**src/rtl/ps2_pkg.sv**
```systemverilog
// Shared PS/2 types and constants for the host-side transmit and receive paths.
package ps2_pkg;

  typedef enum logic [2:0] {
    S_IDLE      = 3'd0,
    S_INHIBIT   = 3'd1,
    S_START     = 3'd2,
    S_SHIFT     = 3'd3,
    S_ACK       = 3'd4,
    S_WAIT_IDLE = 3'd5,
    S_DONE      = 3'd6
  } ps2_state_e;

  localparam logic [1:0] ERR_NONE    = 2'b00;
  localparam logic [1:0] ERR_NAK     = 2'b01;
  localparam logic [1:0] ERR_TIMEOUT = 2'b10;

  localparam int unsigned PS2_FRAME_BITS = 11;
  localparam int unsigned PS2_BIT_IDX_W  = 4;

  // Bit index of the stop bit within the host-driven part of the frame (data 0-7, parity 8).
  localparam logic [PS2_BIT_IDX_W-1:0] PS2_STOP_IDX = PS2_BIT_IDX_W'(PS2_FRAME_BITS - 2);
  localparam logic [PS2_BIT_IDX_W-1:0] PS2_PAR_IDX  = PS2_BIT_IDX_W'(PS2_FRAME_BITS - 3);

  function automatic logic odd_parity(input logic [7:0] b);
    return ~^b;
  endfunction

endpackage

```
**src/rtl/ps2_line_sync.sv**
```systemverilog
// Two-flop synchronizer for the PS/2 clock and data pins, idle-high on reset,
// with a registered one-cycle strobe on each falling edge of the clock line.
module ps2_line_sync (
  input  logic i_clk,
  input  logic i_rst,
  input  logic i_clk_pin,
  input  logic i_data_pin,
  output logic o_clk_level,
  output logic o_data_level,
  output logic o_clk_fall
);

  logic r_clk_meta;
  logic r_clk_sync;
  logic r_clk_prev;
  logic r_clk_fall;
  logic r_data_meta;
  logic r_data_sync;

  // Pin edge to strobe is three cycles: meta, sync, then the registered compare.
  always_ff @(posedge i_clk or posedge i_rst) begin
    if (i_rst) begin
      r_clk_meta  <= 1'b1;
      r_clk_sync  <= 1'b1;
      r_clk_prev  <= 1'b1;
      r_clk_fall  <= 1'b0;
      r_data_meta <= 1'b1;
      r_data_sync <= 1'b1;
    end else begin
      r_clk_meta  <= i_clk_pin;
      r_clk_sync  <= r_clk_meta;
      r_clk_prev  <= r_clk_sync;
      r_clk_fall  <= r_clk_prev & ~r_clk_sync;
      r_data_meta <= i_data_pin;
      r_data_sync <= r_data_meta;
    end
  end

  assign o_clk_level  = r_clk_sync;
  assign o_data_level = r_data_sync;
  assign o_clk_fall   = r_clk_fall;

endmodule

```
**src/rtl/ps2_host_tx.sv**
```systemverilog
// PS/2 host-to-device command transmitter: inhibit, request-to-send, shift out
// one byte with odd parity on device clock edges, then check the device ACK.
module ps2_host_tx
  import ps2_pkg::*;
#(
  parameter int unsigned INHIBIT_CYCLES = 5000,
  parameter int unsigned TIMEOUT_CYCLES = 750000
) (
  input  logic       Clock,
  input  logic       Reset,
  input  logic       tx_valid,
  input  logic [7:0] tx_data,
  output logic       tx_ready,
  input  logic       ps2_clk_in,
  input  logic       ps2_data_in,
  output logic       ps2_clk_oe,
  output logic       ps2_data_oe,
  output logic       busy,
  output logic       tx_done,
  output logic       tx_err,
  output logic [1:0] err_code
);

  localparam int unsigned CNT_MAX = (INHIBIT_CYCLES > TIMEOUT_CYCLES) ? INHIBIT_CYCLES
                                                                      : TIMEOUT_CYCLES;
  localparam int unsigned CNT_W   = $clog2(CNT_MAX + 1);

  localparam logic [CNT_W-1:0] INHIBIT_LAST = CNT_W'(INHIBIT_CYCLES - 1);
  localparam logic [CNT_W-1:0] TIMEOUT_LAST = CNT_W'(TIMEOUT_CYCLES - 1);

  ps2_state_e                 r_state;
  logic [CNT_W-1:0]           r_cnt;
  logic [PS2_BIT_IDX_W-1:0]   r_bit_idx;
  logic [7:0]                 r_data;
  logic                       r_par;
  logic                       r_clk_oe;
  logic                       r_data_oe;
  logic                       r_done;
  logic                       r_err;
  logic [1:0]                 r_err_code;

  logic w_clk_lvl;
  logic w_data_lvl;
  logic w_fall;
  logic w_tx_bit;
  logic w_timeout;

  ps2_line_sync u_sync (
    .i_clk        (Clock),
    .i_rst        (Reset),
    .i_clk_pin    (ps2_clk_in),
    .i_data_pin   (ps2_data_in),
    .o_clk_level  (w_clk_lvl),
    .o_data_level (w_data_lvl),
    .o_clk_fall   (w_fall)
  );

  // Bit driven after the next device clock fall; the stop slot releases data.
  always_comb begin
    w_tx_bit = 1'b1;
    if (r_bit_idx < PS2_PAR_IDX) begin
      w_tx_bit = r_data[r_bit_idx[2:0]];
    end else if (r_bit_idx == PS2_PAR_IDX) begin
      w_tx_bit = r_par;
    end
  end

  assign w_timeout = (r_cnt == TIMEOUT_LAST);

  always_ff @(posedge Clock or posedge Reset) begin
    if (Reset) begin
      r_state    <= S_IDLE;
      r_cnt      <= '0;
      r_bit_idx  <= '0;
      r_data     <= '0;
      r_par      <= 1'b0;
      r_clk_oe   <= 1'b0;
      r_data_oe  <= 1'b0;
      r_done     <= 1'b0;
      r_err      <= 1'b0;
      r_err_code <= ERR_NONE;
    end else begin
      r_done <= 1'b0;
      r_err  <= 1'b0;
      case (r_state)
        S_IDLE: begin
          if (tx_valid) begin
            r_data     <= tx_data;
            r_par      <= odd_parity(tx_data);
            r_err_code <= ERR_NONE;
            r_bit_idx  <= '0;
            r_cnt      <= '0;
            r_clk_oe   <= 1'b1;
            r_data_oe  <= 1'b0;
            r_state    <= S_INHIBIT;
          end
        end

        S_INHIBIT: begin
          if (r_cnt == INHIBIT_LAST) begin
            r_cnt     <= '0;
            r_data_oe <= 1'b1;
            r_state   <= S_START;
          end else begin
            r_cnt <= r_cnt + CNT_W'(1);
          end
        end

        // Start bit is already on the line; releasing the clock hands control to the device.
        S_START: begin
          r_clk_oe <= 1'b0;
          r_state  <= S_SHIFT;
        end

        S_SHIFT: begin
          if (w_fall) begin
            r_cnt     <= '0;
            r_data_oe <= ~w_tx_bit;
            r_bit_idx <= r_bit_idx + PS2_BIT_IDX_W'(1);
            if (r_bit_idx == PS2_STOP_IDX) begin
              r_state <= S_ACK;
            end
          end else if (w_timeout) begin
            r_clk_oe   <= 1'b0;
            r_data_oe  <= 1'b0;
            r_err      <= 1'b1;
            r_err_code <= ERR_TIMEOUT;
            r_state    <= S_IDLE;
          end else begin
            r_cnt <= r_cnt + CNT_W'(1);
          end
        end

        S_ACK: begin
          if (w_fall) begin
            r_cnt <= '0;
            if (!w_data_lvl) begin
              r_state <= S_WAIT_IDLE;
            end else begin
              r_clk_oe   <= 1'b0;
              r_data_oe  <= 1'b0;
              r_err      <= 1'b1;
              r_err_code <= ERR_NAK;
              r_state    <= S_IDLE;
            end
          end else if (w_timeout) begin
            r_clk_oe   <= 1'b0;
            r_data_oe  <= 1'b0;
            r_err      <= 1'b1;
            r_err_code <= ERR_TIMEOUT;
            r_state    <= S_IDLE;
          end else begin
            r_cnt <= r_cnt + CNT_W'(1);
          end
        end

        S_WAIT_IDLE: begin
          if (w_clk_lvl && w_data_lvl) begin
            r_done  <= 1'b1;
            r_state <= S_DONE;
          end else if (w_fall) begin
            r_cnt <= '0;
          end else if (w_timeout) begin
            r_clk_oe   <= 1'b0;
            r_data_oe  <= 1'b0;
            r_err      <= 1'b1;
            r_err_code <= ERR_TIMEOUT;
            r_state    <= S_IDLE;
          end else begin
            r_cnt <= r_cnt + CNT_W'(1);
          end
        end

        S_DONE: begin
          r_state <= S_IDLE;
        end

        default: begin
          r_clk_oe  <= 1'b0;
          r_data_oe <= 1'b0;
          r_state   <= S_IDLE;
        end
      endcase
    end
  end

  assign tx_ready    = (r_state == S_IDLE);
  assign busy        = (r_state != S_IDLE);
  assign ps2_clk_oe  = r_clk_oe;
  assign ps2_data_oe = r_data_oe;
  assign tx_done     = r_done;
  assign tx_err      = r_err;
  assign err_code    = r_err_code;

endmodule

```
**config.mk**
```make
export PLATFORM = asap7
export DESIGN_NAME = ps2_host_tx
export DESIGN_NICKNAME = d
export VERILOG_FILES = /design/src/rtl/ps2_pkg.sv /design/src/rtl/ps2_line_sync.sv /design/src/rtl/ps2_host_tx.sv
export SDC_FILE = /design/constraint.sdc
export NUM_CORES = 1
export LEC_CHECK = 0
export BUFFER_PORTS_ARGS = -buffer_cell BUFx2_ASAP7_75t_R
export CORE_UTILIZATION = 50
export CORNER = BC
export CTS_BUF_LIST = BUFx8_ASAP7_75t_R
export CTS_CLUSTER_DIAMETER = 20
export CTS_CLUSTER_SIZE = 8
export DETAILED_ROUTE_END_ITERATION = 6
export GPL_ROUTABILITY_DRIVEN = 0
export GPL_TIMING_DRIVEN = 0
export PLACE_DENSITY = 0.7
export SLEW_MARGIN = 25
export SYNTH_ARGS = -nofsm -noshare
export SYNTH_HDL_FRONTEND = slang
export SYNTH_SLANG_ARGS = --single-unit
```
**constraint.sdc**
```tcl
# times in ps, capacitances in fF
create_clock -name Clock -period 248 [get_ports Clock]
set_input_delay 49.6 -clock Clock [delete_from_list [all_inputs] [get_ports Clock]]
set_output_delay 49.6 -clock Clock [all_outputs]
set_load 2 [all_outputs]
```
# Yosys cells after proc, flatten, opt, wreduce, memory -nomap -nowiden
# Cells that the tools add are included.
dict set report word_totals {
  output_inout_bits 8
  rom_bits 0
  reg_bits 48
  ram_bits 0
  inputBits 13
  elab_cells 113
  mem_count 0
  latch_bits 0
}
dict set report classes {
  n_lt_le_gt_ge 2
  div 0
  multipliers 0
  eq_ne 18
  mux 53
  n_reduce_logical 17
  add_sub_neg 2
  bitwise_logic 5
  shift 0
}
# op n
set op_table {}
lappend op_table {{20-bit 2-to-1 mux} 5}
lappend op_table {{20-bit one-hot mux with 4 select lines} 1}
lappend op_table {{3-bit 2-to-1 mux} 9}
lappend op_table {{1-bit 2-to-1 mux} 23}
lappend op_table {{20-bit by 1-bit adder with 20-bit output (second input constant)} 1}
lappend op_table {{20-bit by 13-bit == test with 1-bit output (second input constant)} 1}
lappend op_table {{20-bit == test (second input constant)} 1}
lappend op_table {{3-bit one-hot mux with 6 select lines} 1}
lappend op_table {{2-bit 2-to-1 mux} 6}
lappend op_table {{4-bit AND reduction} 3}
lappend op_table {{3-bit == test (second input constant)} 3}
lappend op_table {{3-bit != test (second input constant)} 3}
lappend op_table {{4-bit == test (second input constant)} 2}
lappend op_table {{4-bit 2-to-1 mux} 2}
lappend op_table {{2-bit != test (second input constant)} 4}
lappend op_table {{2-bit one-hot mux with 4 select lines} 1}
lappend op_table {{4-bit one-hot mux with 2 select lines} 1}
lappend op_table {{4-bit nonzero test} 2}
lappend op_table {{8-bit XNOR reduction} 1}
lappend op_table {{3-bit by 2-bit == test with 1-bit output (second input constant)} 2}
lappend op_table {{1-bit one-hot mux with 6 select lines} 1}
lappend op_table {{3-bit AND reduction} 2}
lappend op_table {{6-bit AND reduction} 1}
lappend op_table {{2-bit OR reduction} 3}
lappend op_table {{other kinds (15)} 18}

# Depth between registers and ports, before layout
# Gate-level depths: netlist of run 1.
dict set report depth {
  word_depth 6
  ltp_mapped 7
  ltp_nobuf 6
}

# Hierarchy
# From an unflattened synthesis of run 1, not the netlist that was laid out.
dict set report hier_totals {
  hier_cells 305
  area_unflattened_um2 43.098
}
# mod seq_area_each_um2 n_inst area_each_um2 cells_per_inst
set modules_own_cells {}
lappend modules_own_cells {ps2_host_tx 15.921 1 40.328 291}
lappend modules_own_cells {ps2_line_sync 2.274 1 2.770 14}

# Worst setup path before layout of run 1
# OpenSTA, ideal clock, no wires.
dict set report synth_timing {
  kind {reg-to-reg}
  from {register r_cnt[0]}
  to {register r_cnt[19]}
  n_path_buf 1
  required_ps 233.2
  t_arrival_ps 210.6
  stages_incl_launch_ff 8
  setup_time_ps 14.8
  slack_ps 22.6
  cell_sequence {DFFASRHQNx1 > OR3x1 > OR4x1 > OR2x2 > OR4x1 > BUFx6f > OAI21x1 > AND3x2}
}
dict set report synth_between {
  elab_chain_cells 5
  elab_cells_between_ends 8
}
# item line_no
set synth_rtl {}
lappend synth_rtl {{start, declared} ps2_host_tx.sv:32} ;# logic [CNT_W-1:0] r_cnt;
lappend synth_rtl {{start signal, assigned} ps2_host_tx.sv:105} ;# r_cnt <= r_cnt + CNT_W'(1);
lappend synth_rtl {{start signal, assigned} ps2_host_tx.sv:130} ;# r_cnt <= r_cnt + CNT_W'(1);
lappend synth_rtl {{start signal, assigned} ps2_host_tx.sv:153} ;# r_cnt <= r_cnt + CNT_W'(1);
lappend synth_rtl {{20-bit by 1-bit adder with 20-bit output / 20-bit == test (equally long branches)} --}
lappend synth_rtl {{20-bit 2-to-1 mux} {ps2_host_tx.sv:123, ps2_host_tx.sv:146, ps2_host_tx.sv:163}}
lappend synth_rtl {{20-bit 2-to-1 mux} ps2_host_tx.sv:135} ;# if (w_fall) begin
lappend synth_rtl {{20-bit 2-to-1 mux} ps2_host_tx.sv:158} ;# if (w_clk_lvl && w_data_lvl) begin
lappend synth_rtl {{20-bit one-hot mux with 4 select lines *} ps2_host_tx.sv:85} ;# case (r_state)
# Mark *: on every way between the ends. The rest lies on a longest branch, timed or not. The select of a mux whose other input is x is not followed.
# A chain may end at the register's enable or synchronous reset.

# Final worst setup path of run 1
dict set report layout_timing {
  from {register r_cnt[10]}
  to {register r_cnt[1]}
}
dict set report layout_between {
  elab_chain_cells 5
  elab_cells_between_ends 7
}
# item line_no
set layout_rtl {}
lappend layout_rtl {{20-bit == test} ps2_host_tx.sv:68} ;# assign w_timeout = (r_cnt == TIMEOUT_LAST);
lappend layout_rtl {{20-bit 2-to-1 mux (3 in a row)} --}
lappend layout_rtl {{20-bit one-hot mux with 4 select lines *} ps2_host_tx.sv:85}
# Marks and branches as above.

==> flow_summary.ini, run 1 <==
[status]
outcome = completed

[place]
dpl_cell_area_um2 = 47.3
io_buffers = 19
dp_hpwl_um = 522
dpl_worst_slack_ps = 11.0

[worst_setup_path]
cp-startpoint = r_cnt[10]
slowest_delay_ps = 57
crit_path_start_kind = register
crit_chain = AND4x1 > AND5x1 > AND5x2 > OAI21x1 > BUFx3 > AND2x2
crit_slowest_cell = DFFASRHQNx1
r2r-start = r_cnt[10]
worstRegToRegCells = 6
arrival_ps = 273
endpoint_kind = register
worstSetupPathType = reg2reg
crit_fanout = 10
critical_path_required_ps = 282

[yosys]
synthesis.instances = 294
ys_ff_latch = 48
yosys.area.top_type = DFFASRHQNx1
avgSynthCellArea_um2 = 0.142
synth_area_um2 = 41.9
ys_seq_area_frac = 0.434
yosysWarnings = 1
synth_area_leaders = DFFASRHQNx1, OA21x2, NAND2x1
synth_top_cell_area_share = 0.434
synth_cell_type_count = 32

[grt]
grt_pass1_vias = 2677
grt_overflow = 0
grt_max_degree = 49
grt_pass1_wl_mm = 1.22
grt_use_total = 0.0743

[layout]
num-fill-cells = 457
area_delta_synth_final_pct = 16.0
antennaDiodeCount = 0
final_cell_mix = DFFASRHQNx1, TIEHIx1, BUFx2
fin_nets = 380
drive_gt1_frac = 0.310
final_area_um2 = 48.6

[power_and_ir_drop]
pwr-share-seq = 0.303
p_switching_mw = 0.484
peakVddDrop_mv = 6.45
p_per_area_nw_per_um2 = 24400
p_int_mw = 0.700
p_comb_frac = 0.522
clkPwrFrac = 0.175
swShare = 0.409
leakagePower_nw = 23.9

[clock_tree]
cts_hold_buf = 0
clock_path_buffers = 2
cts_root_buf = BUFx8
tritoncts = done
clkSlewWorstSetupHoldPaths_ps = 16
cts.sinks = 48
postCtsSetupRepairBufs = 0
worstSkewPairLatency_ps = 39
cts_buffers = 5
htree_levels = 2
cts_resized = 0

[worst_hold_path]
min_path_cells = 1
min_from = ps2_clk_in
hold_path_class = in2reg

[sta]
clock_skew_ps = 3.57
post-route-min-period_ps = 239
slew_headroom = 0.485
worst_pin_slew_ps = 165
hold_violations = 0
drv_slew = 0
final.period_utilization = 0.964
rsz0062_at_grt = false
fmax_mhz = 4180
fin_setup_tns_ps = 0
fin_ws_ps = 8.91
setup_viol = 0

[detailed_routing]
wirelength_um = 705
drc = 0
drt_iter0_drc = 93
num_vias = 2891
ant_nets = 0
highest_layer = M5
dr_wl_m3_um = 333
dr_wl_m4_um = 62
dr.pass1.iters = 4
avgViaCountPerCell = 6.66
drt-m2-wl_um = 294
wl_per_cell_um = 1.62

[floorplan]
core_area_um2 = 81.3
fp.dieW_um = 11.2
ios = 21
die_y_um = 11.2
start_util = 0.515
dieArea_um2 = 124
num_rows = 33

[job]
cap_violations = 0
## synth_stat cells (all sizes together)
cell type / instances
NOR3: 2
OAI22: 1
AO22: 1
NAND3: 2
TIEHI: 1
AND5: 5
AND2: 18
XNOR2: 8
AOI211: 1
OA211: 9
OR3: 14
AOI21: 8
NOR2: 14
OA222: 1
BUF: 13
INV: 27
OAI21: 14
XOR2: 6
OA21: 20
AO21: 14
OR2: 9
DFFASRHQN: 48
NAND2: 22
AND4: 8
AND3: 15
OR4: 10
AO32: 2
AOI22: 1
## registers in the layout (all words and copies together) (netlist names), 2 cells and up
register	flops
err_code	2
r_state	3
r_bit_idx	4
r_data	8
r_cnt	20
## worst paths after layout
path | endpoint | slack, ps
min | u_sync.r_clk_meta | 9
max in group asynchronous | u_sync.r_clk_prev | 136
max reg2reg | r_cnt[1] | 9
min in group asynchronous | r_cnt[13] | 41
max | r_cnt[1] | 9
min reg2reg | u_sync.o_data_level | 31
## final cells by class
class                      count  area, um^2  share of cell area
sequential                    48        18.2               0.374
timing repair buffer          19        1.39              0.0285
clock inverter                 3       0.467             0.00960
tap                           66        1.92              0.0396
tie                           48        2.10              0.0432
inverter                      27        1.20              0.0246
clock buffer                   5       0.875              0.0180
multi-input combinational    205        21.4               0.441
buffer                        13        1.04              0.0213
## metrics by stage
stage | power [mW] | util | hold slack (ps) | instances
floorplan | 0.905 | - | 30.8 | 341
global placement | 0.977 | 0.581 | 31.0 | 426
detailed placement | 0.981 | 0.581 | 31.1 | 426
CTS | 1.19 | 0.598 | 9.25 | 434
global route | 1.23 | 0.598 | 7.95 | 434
finish | 1.18 | 0.598 | 9.07 | 434
## layer usage
| layer | up-vias | global-route usage |
|---|---|---|
| M7 | - | 0 |
| M6 | 0 | 0 |
| M5 | 0 | 0.0180 |
| M4 | 9 | 0.0202 |
| M3 | 154 | 0.142 |
| M2 | 1614 | 0.183 |
| M1 | 1114 | - |
## critical path, delay by kind of cell, from the launching register on
family	cells	cell delay (ps)
AO/OA/AOI/OAI	1	26
buffers and inverters	1	30
flip-flops	1	57
AND/OR/NAND/NOR	4	115
## power by group through the flow
stage	Clock, mW	Combinational (mW)	Sequential (mW)
3_5_place_dp	0	0.616	0.365
6_report	0.207	0.617	0.359
4_1_cts	0.210	0.618	0.360
5_1_grt	0.217	0.647	0.365
2_1_floorplan	0	0.546	0.359
3_3_place_gp	0	0.613	0.364
## cells by family (layout without fill, tap and decap cells)
family | Yosys count | count (layout) | share of synthesized area
xor gates and xnor gates | 14 | 14 | 0.0536
buffers and inverters | 40 | 67 | 0.0529
and+or+nand+nor | 119 | 119 | 0.270
DFF | 48 | 48 | 0.434
other | 1 | 48 | 0.00104
AOI/OAI and AO/OA | 72 | 72 | 0.188
Power figures use the tool's default switching activity.
==> inputs of run 2 (changes only) <==
- CORE_UTILIZATION: 50 -> 45
- PLACE_DENSITY: 0.7 -> unset
==> run 2 against run 1 <==
  * Non-clock buffer count is 5 higher
  * Count of clock-buffer cells in the layout did not move
  * Final cell count increased by 2.1%
  * Critical path type unchanged
  * Largest cell class unchanged
  * Highest routed layer unchanged
==> flow_summary.ini, run 2 (same netlist as run 1, synthesis figures left out) <==
[status]
outcome = completed

[worst_setup_path]
path_delay_family = simple AND/OR/NAND/NOR gates
crit_fanout = 10
worstSetupPathType = reg2reg
crit_path_start_kind = register
arrival_ps = 265
critical_path_required_ps = 272
endpoint_kind = register
worst-path-buf-inv = 1
cp_common_cell = OR4x1
crit_chain = OR3x1 > OR4x1 > OR2x2 > OR4x1 > BUFx6f > OAI21x1 > AND3x2
slowest_delay_ps = 56
ff2ff_setup_slack_ps = 7
crit_slowest_cell = DFFASRHQNx1

[sta]
slew_headroom = 0.466
rsz0062_at_grt = false
post-route-min-period_ps = 241
hold_violations = 0
final.period_utilization = 0.970
drv_slew = 0
fmax_mhz = 4160
whs_ps = 8.75
worst_pin_slew_ps = 171
clock_skew_ps = 3.72
setup_viol = 0
fin_setup_tns_ps = 0

[floorplan]
dieArea_um2 = 136
core_area_um2 = 90.8
start_util = 0.461
fp.dieW_um = 11.6
die_y_um = 11.6
ios = 21
num_rows = 35

[detailed_routing]
drc = 0
wl_per_cell_um = 1.69
num_vias = 2911
wirelength_um = 750
drt_iter0_drc = 127
avgViaCountPerCell = 6.57
dr.pass1.iters = 3
ant_nets = 0

[grt]
grt_pass1_wl_mm = 1.24
grt_max_degree = 49
grt_use_total = 0.0690
grt_pass1_vias = 2682
grt_overflow = 0

[place]
io_buffers = 19
dp_hpwl_um = 543

[layout]
final_cell_mix = DFFASRHQNx1, TIEHIx1, BUFx2
top_regs = r_cnt x20, r_data x8, r_bit_idx x4
area_delta_synth_final_pct = 17.4
antennaDiodeCount = 0
fin_nets = 385
largest-register = r_cnt
drive_gt1_frac = 0.319
largest_reg_flops = 20

[clock_tree]
tritoncts = done
cts_buffers = 5
clock_path_buffers = 2
worstSkewPairLatency_ps = 39
cts.sinks = 48
htree_levels = 2
clkSlewWorstSetupHoldPaths_ps = 16
cts_root_buf = BUFx8

[power_and_ir_drop]
leakagePower_nw = 24.3
peakVddDrop_mv = 6.96
p_per_area_nw_per_um2 = 24400

[worst_hold_path]
hold_path_class = in2reg

[job]
cap_violations = 0
[run 2: cell types whose count changed in the layout (fill, tap and decap cells not counted), sizes merged]
cell,change
BUF,+5
[run 2: per-stage QoR]
stage	area (um^2)	util	cells	total power [mW]	worst slack (ps)
after floorplan	43.9	-	341	0.905	22.6
after global placement	47.4	0.522	430	0.982	12.1
after detailed placement	47.4	0.522	430	0.981	10.3
after CTS	48.7	0.536	438	1.19	7.62
after global routing	49.2	0.541	443	1.25	0.251
final	49.2	0.541	443	1.20	7.44
[run 2: area by class of cell]
cell class | instances | area, um^2
fillers | 517 | 41.7
multi-input cells | 205 | 21.4
flip-flops and latches | 48 | 18.2
tie cells | 48 | 2.10
well taps | 70 | 2.04
repair buffers | 24 | 1.82
inverters | 27 | 1.20
plain buffers | 13 | 1.04
clock buffers | 5 | 0.875
clock inverters | 3 | 0.467
[run 2: repair_timing]
item | CTS | global route
hold buffers | 0 | 0
resized for setup | 0 | 0
setup buffers | 0 | 5
setup endpoints to repair | 0 | 1
[run 2: final timing paths]
check,start,to,cells after the start
setup reg to reg,r_cnt[1],r_cnt[19],7
max in group asynchronous,Reset,u_sync.r_clk_prev,2
min in group asynchronous,Reset,r_cnt[3],2
setup / recovery,r_cnt[1],r_cnt[19],7
hold / removal,ps2_data_in,u_sync.r_data_meta,1
hold reg to reg,u_sync.r_clk_meta,u_sync.o_clk_level,1
[run 2: worst register-to-register path: cells and delay by family (launching register included)]
kind	cells	stage delay (ps)
AO/OA/AOI/OAI	1	11
buffers and inverters	1	20
flip-flops	1	56
AND/OR/NAND/NOR	5	140
[run 2: layer usage]
layer / wire length [um] / part of all wire / vias to the layer above / GRT usage
M1: - / - / 1124 / -
M2: 327 / 0.44 / 1657 / 0.171
M3: 361 / 0.48 / 120 / 0.135
M4: 51 / 0.068 / 10 / 0.0177
M5: 10 / 0.013 / 0 / 0.0135
M6: 0 / 0 / 0 / 0
M7: 0 / 0 / - / 0
[run 2: where the power goes]
part / internal [mW] / switching (mW)
sequential: 0.303 / 0.0540
combinational: 0.309 / 0.328
clock: 0.0999 / 0.108
==> inputs of run 3 (changes only) <==
- SYNTH_HIERARCHICAL: unset -> 1
- SYNTH_MINIMUM_KEEP_SIZE: unset -> 0
==> run 3 against run 2 <==
  * Sequential power shrank 3%
  * Wire length rose by 1.2%
  * Worst setup slack gained 12 ps
  * Combinational power is 14% higher
  * Clock power up 5%
  * Global-route usage hardly changed
  * Clock skew shrank 0.055 ps
  * Fmax rose by 5.1%
  * Largest cell class unchanged
==> flow_summary.ini, run 3 <==
[status]
outcome = completed

[layout]
top_regs = r_cnt x20, r_data x8, r_bit_idx x4
final_cells = 449
fin_nets = 391
antennaDiodeCount = 0
drive_gt1_frac = 0.290
final_cell_mix = DFFASRHQNx1, TIEHIx1, INVx1
area_delta_synth_final_pct = 15.7
largest-register = r_cnt
final_area_um2 = 49.8
fin_util = 0.543
largest_reg_flops = 20

[floorplan]
start_util = 0.469
fp.dieW_um = 11.8
ios = 21
dieArea_um2 = 139
core_area_um2 = 91.9
num_rows = 35
die_y_um = 11.8

[clock_tree]
cts_hold_buf = 0
postCtsSetupRepairBufs = 0
clkSlewWorstSetupHoldPaths_ps = 16
htree_levels = 2
worstSkewPairLatency_ps = 39
cts_resized = 0
tritoncts = done
clock_path_buffers = 2
cts_root_buf = BUFx8
cts.sinks = 48
cts_buffers = 5

[grt]
grt_pass1_vias = 2733
grt_overflow = 0
grt_max_degree = 43
grt_pass1_wl_mm = 1.26
grt_use_total = 0.0694

[detailed_routing]
num_vias = 2946
avgViaCountPerCell = 6.56
wirelength_um = 759
drt_iter0_drc = 92
ant_nets = 0
dr.pass1.iters = 4
wl_per_cell_um = 1.69
drc = 0

[power_and_ir_drop]
leakagePower_nw = 24.9
p_per_area_nw_per_um2 = 25900
peakVddDrop_mv = 6.10
power_mw = 1.29

[worst_hold_path]
hold_path_class = in2reg
min_path_cells = 1

[worst_setup_path]
worstRegToRegCells = 7
crit_slowest_cell = DFFASRHQNx1
arrival_ps = 252
endpoint_kind = register
slowest_delay_ps = 58
critical_path_required_ps = 272
crit_chain = INVx1 > AND4x1 > BUFx3 > NAND2x1 > OR3x1 > XOR2x2 > AND2x2
crit_fanout = 7
worstSetupPathType = reg2reg
crit_path_start_kind = register

[yosys]
yosys.area.top_type = DFFASRHQNx1
post-synth-top-count-cell = DFFASRHQNx1
ys_seq_area_frac = 0.422
ys.flop_type = DFFASRHQNx1
avgSynthCellArea_um2 = 0.141
synthArstFlopShare = 1.00
synth_area_um2 = 43.1
yosysWarnings = 33
synth_commonest_cells = DFFASRHQNx1, INVx1, OAI21x1
synth_top_cell_area_share = 0.422
synth_area_leaders = DFFASRHQNx1, OAI21x1, NAND2x1
synth_cell_type_count = 37
synthesis.instances = 305
ys_ff_latch = 48

[sta]
whs_ps = 8.84
drv_slew = 0
clock_skew_ps = 3.67
setup_viol = 0
post-route-min-period_ps = 229
worst_pin_slew_ps = 139
final.period_utilization = 0.923
hold_violations = 0
fin_ws_ps = 19.2
slew_headroom = 0.565
rsz0062_at_grt = false
fin_setup_tns_ps = 0
fmax_mhz = 4370

[place]
numPlacedInstances = 441
dp_hpwl_um = 565
dpl_worst_slack_ps = 22.7
io_buffers = 20
dpl_cell_area_um2 = 48.6

[job]
cap_violations = 0
run 3: final timing paths:
path | start | to | slack (ps)
hold / removal | ps2_clk_in | u_sync/r_clk_meta | 9
setup / recovery | r_state[1] | r_bit_idx[3] | 19
min in group asynchronous | Reset | u_sync/o_clk_fall | 23
max in group asynchronous | Reset | err_code[0] | 177
setup reg to reg | r_state[1] | r_bit_idx[3] | 19
hold reg to reg | u_sync/r_clk_meta | u_sync/o_clk_level | 32
run 3: kinds of logic (layout without fill, tap and decap cells):
kind of cell | count (synthesis) | count (layout) | synth area share
other | 2 | 48 | 0.00203
AO/OA/AOI/OAI | 92 | 92 | 0.234
buffers and inverters | 51 | 79 | 0.0771
flip-flops | 48 | 48 | 0.422
AND/OR/NAND/NOR | 101 | 101 | 0.224
XOR/XNOR | 11 | 11 | 0.0409
run 3: worst max-delay path: cells and delay by family, from the launching register on:
| family | cells | cell delay (ps) |
|---|---|---|
| xor+xnor | 1 | 25 |
| buf+inv | 2 | 49 |
| flops | 1 | 58 |
| simple gates | 4 | 80 |
run 3: area by class of cell:
| type | count | area (um^2) |
|---|---|---|
| tie | 48 | 2.10 |
| clock inverter | 2 | 0.175 |
| sequential | 48 | 18.2 |
| multi-input combinational | 204 | 21.5 |
| timing repair buffer | 20 | 1.46 |
| clock buffer | 6 | 1.05 |
| fill | 505 | 42.0 |
| buffer | 18 | 1.84 |
| inverter | 33 | 1.50 |
| tap | 70 | 2.04 |
run 3: routing by layer:
metal / vias up / share of wire / GRT usage / wire length, um
M6: 0 / 0 / 0 / 0
M1: 1156 / - / - / -
M2: 1679 / 0.43 / 0.164 / 326
M7: - / 0 / 0 / 0
M3: 96 / 0.49 / 0.144 / 375
M4: 15 / 0.058 / 0.0169 / 44
M5: 0 / 0.016 / 0.0135 / 12
run 3: power breakdown:
| part | internal, mW | switching [mW] | total [mW] |
|---|---|---|---|
| sequential | 0.301 | 0.0467 | 0.347 |
| clock | 0.115 | 0.103 | 0.218 |
| combinational | 0.349 | 0.378 | 0.727 |
| total | 0.765 | 0.528 | 1.29 |
